$ cat src/rtl/lookup_stage.sv
// rtl/lookup_stage.sv - one level of a pipelined binary-tree lookup with a verified table-update port
module lookup_stage #(
   parameter int STAGE_ID = 0,
   parameter int DATA     = 72,
   parameter int ADDR     = 10,
   parameter int KEY      = 32
) (
   input  logic            clk,
   input  logic            rst_n,
   input  logic            in_valid,
   input  logic [KEY-1:0]  in_key,
   input  logic [ADDR-1:0] in_addr,
   input  logic [15:0]     in_res,
   input  logic            in_hit,
   output logic            out_valid,
   output logic [KEY-1:0]  out_key,
   output logic [ADDR-1:0] out_addr,
   output logic [15:0]     out_res,
   output logic            out_hit,
   output logic [ADDR-1:0] ram_a_addr,
   input  logic [DATA-1:0] ram_a_dout,
   input  logic            upd_valid,
   input  logic [ADDR-1:0] upd_addr,
   input  logic [DATA-1:0] upd_data,
   output logic            upd_ready,
   output logic            upd_done,
   output logic            upd_err,
   output logic            ram_b_wr,
   output logic [ADDR-1:0] ram_b_addr,
   output logic [DATA-1:0] ram_b_din,
   input  logic [DATA-1:0] ram_b_dout
);

   // Node word fields, packed from the MSB down: pivot, left, right, result, result_valid, reserved.
   localparam int PIV_LSB = DATA - KEY;
   localparam int L_LSB   = PIV_LSB - ADDR;
   localparam int R_LSB   = L_LSB - ADDR;
   localparam int RES_LSB = R_LSB - 16;
   localparam int RV_BIT  = RES_LSB - 1;

   localparam logic [ADDR-1:0] NULL_PTR = '1;

   typedef enum logic [1:0] {ST_IDLE, ST_WRITE, ST_READ, ST_CHECK} upd_state_t;

   logic            p1_valid_q, p1_valid_d;
   logic [KEY-1:0]  p1_key_q, p1_key_d;
   logic [ADDR-1:0] p1_addr_q, p1_addr_d;
   logic [15:0]     p1_res_q, p1_res_d;
   logic            p1_hit_q, p1_hit_d;

   logic            out_valid_q, out_valid_d;
   logic [KEY-1:0]  out_key_q, out_key_d;
   logic [ADDR-1:0] out_addr_q, out_addr_d;
   logic [15:0]     out_res_q, out_res_d;
   logic            out_hit_q, out_hit_d;

   upd_state_t      state_q, state_d;
   logic [ADDR-1:0] cap_addr_q, cap_addr_d;
   logic [DATA-1:0] cap_data_q, cap_data_d;
   logic            upd_err_q, upd_err_d;

   logic [KEY-1:0]  node_pivot;
   logic [ADDR-1:0] node_left, node_right;
   logic [15:0]     node_res;
   logic            node_rv;
   logic            go_right;
   logic            mismatch;
   logic            unused_rsvd;

   // The RAM lookup port sees the incoming pointer directly so its read latency lines up with P1.
   assign ram_a_addr = in_addr;

   assign node_pivot  = ram_a_dout[DATA-1:PIV_LSB];
   assign node_left   = ram_a_dout[L_LSB +: ADDR];
   assign node_right  = ram_a_dout[R_LSB +: ADDR];
   assign node_res    = ram_a_dout[RES_LSB +: 16];
   assign node_rv     = ram_a_dout[RV_BIT];
   assign unused_rsvd = ^ram_a_dout[RV_BIT-1:0];
   assign go_right    = (p1_key_q >= node_pivot);

   // P1 next state: capture the token unconditionally, there is no back-pressure.
   always_comb begin
      p1_valid_d = in_valid;
      p1_key_d   = in_key;
      p1_addr_d  = in_addr;
      p1_res_d   = in_res;
      p1_hit_d   = in_hit;
   end

   // P2 next state: descend the tree, a NULL pointer passes the token through untouched.
   always_comb begin
      out_valid_d = p1_valid_q;
      out_key_d   = p1_key_q;
      out_addr_d  = NULL_PTR;
      out_res_d   = p1_res_q;
      out_hit_d   = p1_hit_q;
      if (p1_addr_q != NULL_PTR) begin
         out_addr_d = go_right ? node_right : node_left;
         if (go_right && node_rv) begin
            out_res_d = node_res;
            out_hit_d = 1'b1;
         end
      end
   end

   // Lookup pipeline registers; reset drops any token in flight.
   always_ff @(posedge clk or negedge rst_n) begin
      if (!rst_n) begin
         p1_valid_q  <= 1'b0;
         p1_key_q    <= '0;
         p1_addr_q   <= NULL_PTR;
         p1_res_q    <= '0;
         p1_hit_q    <= 1'b0;
         out_valid_q <= 1'b0;
         out_key_q   <= '0;
         out_addr_q  <= NULL_PTR;
         out_res_q   <= '0;
         out_hit_q   <= 1'b0;
      end else begin
         p1_valid_q  <= p1_valid_d;
         p1_key_q    <= p1_key_d;
         p1_addr_q   <= p1_addr_d;
         p1_res_q    <= p1_res_d;
         p1_hit_q    <= p1_hit_d;
         out_valid_q <= out_valid_d;
         out_key_q   <= out_key_d;
         out_addr_q  <= out_addr_d;
         out_res_q   <= out_res_d;
         out_hit_q   <= out_hit_d;
      end
   end

   assign out_valid = out_valid_q;
   assign out_key   = out_key_q;
   assign out_addr  = out_addr_q;
   assign out_res   = out_res_q;
   assign out_hit   = out_hit_q;

   // Read-back data arrives in CHECK, one cycle after READ presented the address.
   assign mismatch = (ram_b_dout != cap_data_q);

   // Update FSM next state: write once, read back, compare, then accept the next request.
   always_comb begin
      state_d    = state_q;
      cap_addr_d = cap_addr_q;
      cap_data_d = cap_data_q;
      upd_err_d  = upd_err_q;
      case (state_q)
         ST_IDLE: begin
            if (upd_valid) begin
               cap_addr_d = upd_addr;
               cap_data_d = upd_data;
               state_d    = ST_WRITE;
            end
         end
         ST_WRITE: state_d = ST_READ;
         ST_READ:  state_d = ST_CHECK;
         ST_CHECK: begin
            upd_err_d = mismatch;
            state_d   = ST_IDLE;
         end
         default:  state_d = ST_IDLE;
      endcase
   end

   // Update FSM registers; reset abandons a write in progress without reporting it.
   always_ff @(posedge clk or negedge rst_n) begin
      if (!rst_n) begin
         state_q    <= ST_IDLE;
         cap_addr_q <= '0;
         cap_data_q <= '0;
         upd_err_q  <= 1'b0;
      end else begin
         state_q    <= state_d;
         cap_addr_q <= cap_addr_d;
         cap_data_q <= cap_data_d;
         upd_err_q  <= upd_err_d;
      end
   end

   // Strobes decode straight from the state so reset removes them in the same instant.
   assign upd_ready  = (state_q == ST_IDLE);
   assign ram_b_wr   = (state_q == ST_WRITE);
   assign upd_done   = (state_q == ST_CHECK);
   assign upd_err    = upd_done ? mismatch : upd_err_q;
   assign ram_b_addr = cap_addr_q;
   assign ram_b_din  = cap_data_q;

   // The FSM never reports completion while it is still driving a write.
   always_ff @(posedge clk) begin
      if (rst_n) begin
         assert (!(ram_b_wr && upd_done))
            else $error("lookup_stage %0d: write and done overlap", STAGE_ID);
      end
   end

endmodule

$ cat config.mk
export PLATFORM = asap7
export DESIGN_NAME = lookup_stage
export DESIGN_NICKNAME = d
export VERILOG_FILES = /design/src/rtl/lookup_stage.sv
export SDC_FILE = /design/constraint.sdc
export NUM_CORES = 1
export LEC_CHECK = 0
export ABC_AREA = 1
export BUFFER_PORTS_ARGS = -buffer_cell BUFx2_ASAP7_75t_R
export CAP_MARGIN = 10
export CORE_ASPECT_RATIO = 2
export CORE_UTILIZATION = 35
export CORNER = TC
export CTS_CLUSTER_DIAMETER = 15
export DETAILED_ROUTE_END_ITERATION = 7
export PLACE_DENSITY = 0.61
export RECOVER_POWER = 25
export SYNTH_ARGS = -nofsm -noshare
export SYNTH_HDL_FRONTEND = slang
export SYNTH_SLANG_ARGS = --single-unit
$ cat constraint.sdc
# times in ps, capacitances in fF
create_clock -name clk -period 665 [get_ports clk]
set_clock_uncertainty 20 [all_clocks]
set_input_delay 133 -clock clk [delete_from_list [all_inputs] [get_ports clk]]
set_output_delay 133 -clock clk [all_outputs]
set_load 2 [all_outputs]
* Word level (Yosys, flattened, before mapping)
Index checks and enable logic that the tools add are counted.
** Operators by class
- $mul :: 0
- Multiplexer cells :: 9
- Bitwise operators :: 0
- Reduce and logical (&&, ||, !) cells :: 3
- Add/sub/neg operators :: 0
- Magnitude comparators :: 1
- Divide/modulo/power cells :: 0
- Shift operators :: 0
- Equal/unequal tests :: 6
** Operators with widths (number)
- 72-bit != test :: 1
- 32-bit greater-or-equal comparator :: 1
- 16-bit two-way mux :: 2
- 10-bit two-way mux :: 2
- 10-bit != test, second input constant :: 1
- 2-bit one-hot mux with 4 select lines :: 1
- 2-bit == test, second input constant :: 2
- 1-bit two-way mux :: 3
- 2-bit by 1-bit == test with 1-bit output, second input constant :: 1
- 2-bit logical NOT :: 1
- 2-bit two-way mux :: 1
- 2-bit != test, second input constant :: 1
- 2-bit AND reduction :: 1
- 1-bit logical AND :: 1
** Storage, ports and cells
- Word-level logic and storage cells :: 33
- Bits in read-only memories :: 0
- Bits in latches :: 0
- Memory bits (writable) :: 0
- Flip-flop bits (word level) :: 205
- Memories kept :: 0
- Input bits :: 289
- Output and inout bits :: 156

* Depth between registers and ports, before layout
Gate-level depths: netlist of run 1.
- Word-level depth :: 4
- Mapped depth :: 12

* Worst setup path after synthesis of run 1
OpenSTA, ideal clock, no wires.
- Kind :: input to output
- From :: in ram_b_dout[65]
- To :: out upd_err
- Stages on the path :: 7
- Buffers on the path :: 0
- Setup slack :: 244.6 ps
- Data arrival time :: 267.4 ps
- Cell sequence :: XOR2x2 OA211x2 NAND2x1 NOR2x1 NAND2x1 NOR3x1 AOI21x1
** On the way
- Cells in the longest elaborated chain, start to end :: 2
** RTL lines
- start, declared :: RTL line 31 : input logic [DATA-1:0] ram_b_dout
- 72-bit != test :: RTL line 140 : assign mismatch = (ram_b_dout != cap_data_q);
- 1-bit two-way mux
- end, declared :: RTL line 27 : output logic upd_err,
Every way passes these cells.

* Worst setup path after layout of run 1
- From :: reg cap_data_q[61] (netlist: ram_b_din[61])
- To :: out upd_err
** On the way
- Cells in the longest elaborated chain, start to end :: 2
** RTL lines
- start, declared :: RTL line 59 : logic [DATA-1:0] cap_data_q, cap_data_d;
- start signal, assigned :: RTL line 176 : cap_data_q <= cap_data_d;
- 72-bit != test :: RTL line 140
- 1-bit two-way mux
Every way passes these cells.

==> results.sh, run 1 <==
export IMPL_outcome="finished, violations left"
export IMPL_violations="capacitance limit, slew limit"
export IMPL_grt_pass1_vias=10400
export IMPL_coreArea_um2=434
export IMPL_slew_headroom_pct=-62.6
export IMPL_tightest_slew_ps=520
export IMPL_maxCapViolCount=1
export IMPL_yosysSeqAreaShare_pct=50.9
export IMPL_nets=1958
export IMPL_final_cell_mix="BUFx2 (442), INVx1 (241), DFFASRHQNx1 (205), TIEHIx1 (205), NOR2x1 (134)"
export IMPL_timing_fmax_mhz=2050
export IMPL_routed_wl_um=3940
export IMPL_antenna_left=0
export IMPL_grt_max_degree=100
export IMPL_synth_comb_area_leader="simple AND/OR/NAND/NOR gates"
export IMPL_peakVddDrop_v=0.00266
export IMPL_end_kind="output port"
export IMPL_synth_compound_area_share_pct=13.7
export IMPL_crit_family="flip-flops"
export IMPL_synthArstFlopShare_pct=100
export IMPL_fin_setup_tns_ps=0
export IMPL_start_util_pct=35.2
export IMPL_dr_pass1_iters=3
export IMPL_dp_hpwl_um=3280
export IMPL_vias=10700
export IMPL_finalCritPeriodShare_pct=73.3
export IMPL_via_per_inst=5.66
export IMPL_worst_path_stages=9
export IMPL_hold_worst_slack_ps=26.0
export IMPL_slew_viol_final=100
export IMPL_hold_violations=0
export IMPL_hold_class="reg2reg"
export IMPL_dp_cells=1872
export IMPL_cpPeakStageDelay_ps=82
export IMPL_r2r_start="out_key_d[31]$_DFF_PN0_"
export IMPL_place_area_um2=198
export IMPL_power_density_nw_per_um2=6790
export IMPL_die_h_um=31.5
export IMPL_avgRoutedWirePerCell_um=2.08
export IMPL_cts_repair_resized=0
export IMPL_min_period_ps=487
export IMPL_postCtsHoldBufs=0
export IMPL_cts_sinks=205
export IMPL_r2r_end="out_res[14]$_DFF_PN0_"
export IMPL_layout_commonest_cell="BUFx2"
export IMPL_synth_xor_xnor_area_share_pct=7.58
export IMPL_syn_area_per_cell_um2=0.147
export IMPL_dp_slack_ps=190
export IMPL_layout_setup_ws_ps=178
export IMPL_critPathArrivalTime_ps=334
export IMPL_final_area_um2=202
export IMPL_drtIter0Drc=164
export IMPL_crit_slowest_cell="DFFASRHQNx1"
export IMPL_power_leakage_uw=0.123
export IMPL_drc=0
export IMPL_rsz0062_at_grt="no"
export IMPL_synth_adder_area_share_pct=0
export IMPL_cts_setup_buffers=0
export IMPL_std_cell_rows=109
export IMPL_synth_simple_area_share_pct=18.3
export IMPL_worstSetupEndpoint="upd_err"
export IMPL_cts_root_buf="BUFx8"
export IMPL_ys_seq_elements=205
export IMPL_cts_buffers=13
export IMPL_synth_cell_types=37
export IMPL_rr_worst_depth=10
export IMPL_ios=445
export IMPL_clockBufferDepth=3
export IMPL_final_cells=1892
export IMPL_antenna_cells=0
export IMPL_die_area_um2=529
export IMPL_cts_htree_levels=1
export IMPL_tritoncts="done"
export IMPL_critPathBufInv=2
export IMPL_clk_pin_slew_worst_paths_ps=19
export IMPL_syn_inst=1039
export IMPL_regToRegSetupSlack_ps=289
export IMPL_port_buffers=441
export IMPL_grt_usage_pct=8.83
export IMPL_syn_cell_area_um2=153
export IMPL_clock_latency_ps=84
export IMPL_critPathKind="reg2out"
export IMPL_finalSetupViolCount=0
export IMPL_holdCritStartpoint="out_valid_d$_DFF_PN0_"
export IMPL_cp_max_fo=3
export IMPL_grt_pass1_wl_um=5830
export IMPL_drive_above_1_share_pct=35.7
export IMPL_area_growth_pct=32.5
export IMPL_yosysWarnings=1
export IMPL_die_w_um=16.8
export IMPL_place_congestion=0.555
export IMPL_ys_flop_type="DFFASRHQNx1"
export IMPL_crit_chain="INVx1, AO22x1, NOR2x1, NAND2x1, NOR2x1, NAND2x1, NOR3x1, AOI21x1, BUFx2"
export IMPL_required_ps=512
export IMPL_overflow=0
export IMPL_worstSetupStartpoint="ram_b_din[61]$_DFFE_PN0P_"
export IMPL_start_kind="flop"
==> flip-flops by register name, summed over array words and instances (netlist names), 2 cells and up <==
register and count:
p1_addr_q 10, out_key_d 32, p1_res_q 16, out_res 16, out_key 32, state_q 2
ram_b_din 72, out_addr 10, ram_b_addr 10
==> cell usage after synthesis (10+ instances only) <==
library cell	count	area share (%)
OAI21x1	44	3.4
NAND2x1	61	3.5
AO22x1	15	1.3
NAND2x2	23	2.2
INVx1	241	6.9
XNOR2x2	37	3.9
OAI22x1	10	0.95
AOI21x1	31	2.4
AND2x2	12	0.69
NAND3x1	20	2.1
AO21x1	83	4.8
NOR2x1	134	7.7
XOR2x2	33	3.5
DFFASRHQNx1	205	51
BUFx2	28	1.3
==> cells by family (layout without fill, tap and decap cells) <==
group | count (synthesis) | after routing
compound gates | 194 | 194
xor+xnor | 72 | 72
simple gates | 280 | 280
buf+inv | 287 | 718
flops | 205 | 205
other cells | 1 | 205
==> worst register-to-register path, stage delays in order (launching register included) <==
cell         delay, ps
DFFASRHQNx1         76
XOR2x2              48
NAND2x2             13
NOR2x2              17
INVx1               17
NOR2x1              21
NAND3x1             15
OAI21x1             14
BUFx3               58
NAND3x1             41
NAND2x2             16
==> stage by stage <==
stage / total power (uW) / util (%)
after detailed placement: 1120 / 45.6
final: 1370 / 46.7
after global placement: 1110 / 45.6
after CTS: 1390 / 46.7
after floorplan: 935 / -
after global routing: 1430 / 46.7
==> worst min path at each step <==
stage	end	slack [ps]	cells past startpoint
after floorplan	out_valid$_DFF_PN0_	27	1
after global placement	out_valid$_DFF_PN0_	27	1
after detailed placement	out_valid$_DFF_PN0_	27	1
after CTS	out_valid_d$_DFF_PN0_	24	1
after global routing	p1_res_q[13]$_DFF_PN0_	21	1
final	out_valid$_DFF_PN0_	26	1
==> power breakdown <==
group	switching (uW)	internal (uW)
Clock	135	133
Combinational	278	288
Sequential	99.7	442
==> final cells by class <==
type / instances / area (um^2)
fill: 2250 / 231
sequential: 205 / 77.7
multi-input combinational: 546 / 60.5
timing repair buffer: 448 / 33.0
inverter: 250 / 11.1
tie: 205 / 8.97
tap: 218 / 6.36
clock buffer: 15 / 4.01
clock inverter: 5 / 0.816
==> routing by layer <==
layer,vias to the layer above,routed length (um),global-route usage [%]
M1,4168,-,-
M2,5625,1250,16.7
M3,738,1830,17.7
M4,176,634,5.94
M5,0,225,3.23
M6,0,0,0
M7,-,0,0
(Power assumes the default switching activity.)
==> inputs of run 2 (changes only) <==
Settings changed: PLACE_DENSITY 0.61 to 0.63.
Clock period 665 ps to 434 ps, I/O delays scaled along.
==> results.sh, run 2 (synthesis gave the netlist of run 1 again) <==
export IMPL_outcome="finished, violations left"
export IMPL_violations="slew limit"
export IMPL_critPathKind="reg2out"
export IMPL_clk_pin_slew_worst_paths_ps=18
export IMPL_layout_setup_ws_ps=4.69
export IMPL_final_area_um2=213
export IMPL_die_w_um=16.8
export IMPL_dr_pass1_iters=4
export IMPL_cts_htree_levels=1
export IMPL_min_period_ps=429
export IMPL_power_leakage_uw=0.134
export IMPL_grt_usage_pct=9.17
export IMPL_overflow=0
export IMPL_hold_class="in2reg"
export IMPL_antenna_left=0
export IMPL_tritoncts="done"
export IMPL_drc=0
export IMPL_slew_viol_final=69
export IMPL_grt_max_degree=69
export IMPL_finalCritPeriodShare_pct=98.9
export IMPL_std_cell_rows=109
export IMPL_required_ps=327
export IMPL_area_growth_pct=39.3
export IMPL_start_util_pct=35.2
export IMPL_coreArea_um2=434
export IMPL_grt_pass1_wl_um=6090
export IMPL_slew_headroom_pct=-10.7
export IMPL_start_kind="flop"
export IMPL_drtIter0Drc=183
export IMPL_r2r_end="out_res[7]$_DFF_PN0_"
export IMPL_layout_commonest_cell="BUFx2"
export IMPL_via_per_inst=5.59
export IMPL_routed_wl_um=4100
export IMPL_tightest_slew_ps=354
export IMPL_die_h_um=31.5
export IMPL_cts_buffers=12
export IMPL_place_congestion=0.562
export IMPL_clockBufferDepth=3
export IMPL_finalSetupViolCount=0
export IMPL_final_cells=2030
export IMPL_port_buffers=441
export IMPL_cts_sinks=205
export IMPL_hold_violations=0
export IMPL_dp_hpwl_um=3320
export IMPL_maxCapViolCount=0
export IMPL_dp_slack_ps=51.4
export IMPL_multi_input_area_um2=60.5
export IMPL_largest_register_ffs=72
export IMPL_regToRegSetupSlack_ps=81
export IMPL_end_kind="output port"
export IMPL_avgRoutedWirePerCell_um=2.02
export IMPL_fill_cells=2241
export IMPL_grt_pass1_vias=11000
export IMPL_seq_area_um2=77.7
export IMPL_power_density_nw_per_um2=10100
export IMPL_dp_cells=1875
export IMPL_r2r_start="out_key_d[31]$_DFF_PN0_"
export IMPL_final_cell_mix="BUFx2 (569), INVx1 (240), DFFASRHQNx1 (205), TIEHIx1 (205), NOR2x1 (134)"
export IMPL_critPathArrivalTime_ps=323
export IMPL_cp_max_fo=3
export IMPL_drive_above_1_share_pct=40.7
export IMPL_rr_worst_depth=10
export IMPL_nets=2095
export IMPL_rsz0062_at_grt="yes"
export IMPL_vias=11300
export IMPL_clock_latency_ps=82
export IMPL_ios=445
export IMPL_worstSetupStartpoint="ram_b_din[38]$_DFFE_PN0P_"
export IMPL_cts_root_buf="BUFx8"
export IMPL_antenna_cells=0
export IMPL_place_area_um2=198
export IMPL_peakVddDrop_v=0.00389
export IMPL_die_area_um2=529
export IMPL_worstSetupEndpoint="upd_err"
export IMPL_timing_fmax_mhz=2330
==> run 2: changes by cell type in the layout (fill, tap and decap cells not counted) <==
cell | before | now
INVx3 | 3 | 4
INVx8 | 1 | 0
INVx4 | 1 | 0
BUFx10 | 1 | 4
BUFx2 | 442 | 569
CKINVDCx8 | 0 | 1
CKINVDCx14 | 1 | 0
INVx5 | 1 | 0
INVx2 | 7 | 8
INVx1 | 241 | 240
BUFx3 | 3 | 13
==> run 2: what timing repair did <==
item / in CTS / in global routing
hold buffers: 93 / 33
endpoints found under the setup margin: 1 / 1
resized for setup: 2 / 0
setup buffers: 7 / 2
pin swaps: 0 / 2
endpoints found under the hold margin: 88 / 33
cloned: 0 / 0
==> run 2: how the worst min path moves through the flow <==
stage	slack, ps	end	cells past startpoint	start
3_3_place_gp	27	out_valid$_DFF_PN0_	1	out_valid_d$_DFF_PN0_
4_1_cts	0.02	out_key_d[13]$_DFF_PN0_	2	in_key[13]
2_1_floorplan	27	out_valid$_DFF_PN0_	1	out_valid_d$_DFF_PN0_
3_5_place_dp	28	out_valid$_DFF_PN0_	1	out_valid_d$_DFF_PN0_
5_1_grt	0.07	p1_addr_q[2]$_DFF_PN1_	2	in_addr[2]
6_report	5	p1_res_q[12]$_DFF_PN0_	2	in_res[12]
==> run 2: worst max-delay path, stage by stage, from the launching register on <==
cell         delay (ps)
DFFASRHQNx1          73
XNOR2x2              42
OR4x1                43
NOR2x1               16
NAND2x1              13
NOR2x1               15
AOI21x1              15
BUFx3                23
==> run 2: area by class of cell <==
class,count,share of cell area [%]
Sequential cell,205,36.5
Inverter,250,5.22
Clock buffer,17,1.95
Tie cell,205,4.21
Tap cell,218,2.99
Clock inverter,3,0.219
Timing Repair Buffer,586,20.5
Multi-Input combinational cell,546,28.4
==> run 2: routing by layer <==
layer	vias up	global-route usage [%]	wire length [um]
M1	4445	-	-
M2	5951	17.2	1290
M3	769	19.0	1990
M4	176	5.35	587
M5	2	3.39	224
M6	0	0	0
M7	-	0	0
==> run 2: report_power, final <==
| part | switching, uW | internal [uW] |
|---|---|---|
| Combinational | 446 | 473 |
| Sequential | 150 | 675 |
| Clock | 196 | 203 |
| Total | 791 | 1350 |
==> run 2: through the flow <==
step	power (uW)	setup TNS (ps)	hold slack, ps	utilization, %
global placement	1710	0	27.2	45.7
global route	2220	-8.96	0.0705	49.1
floorplan	1430	0	26.6	-
finish	2140	0	5.21	49.1
detailed placement	1720	0	27.6	45.7
CTS	2150	-1.16	0.0247	48.5
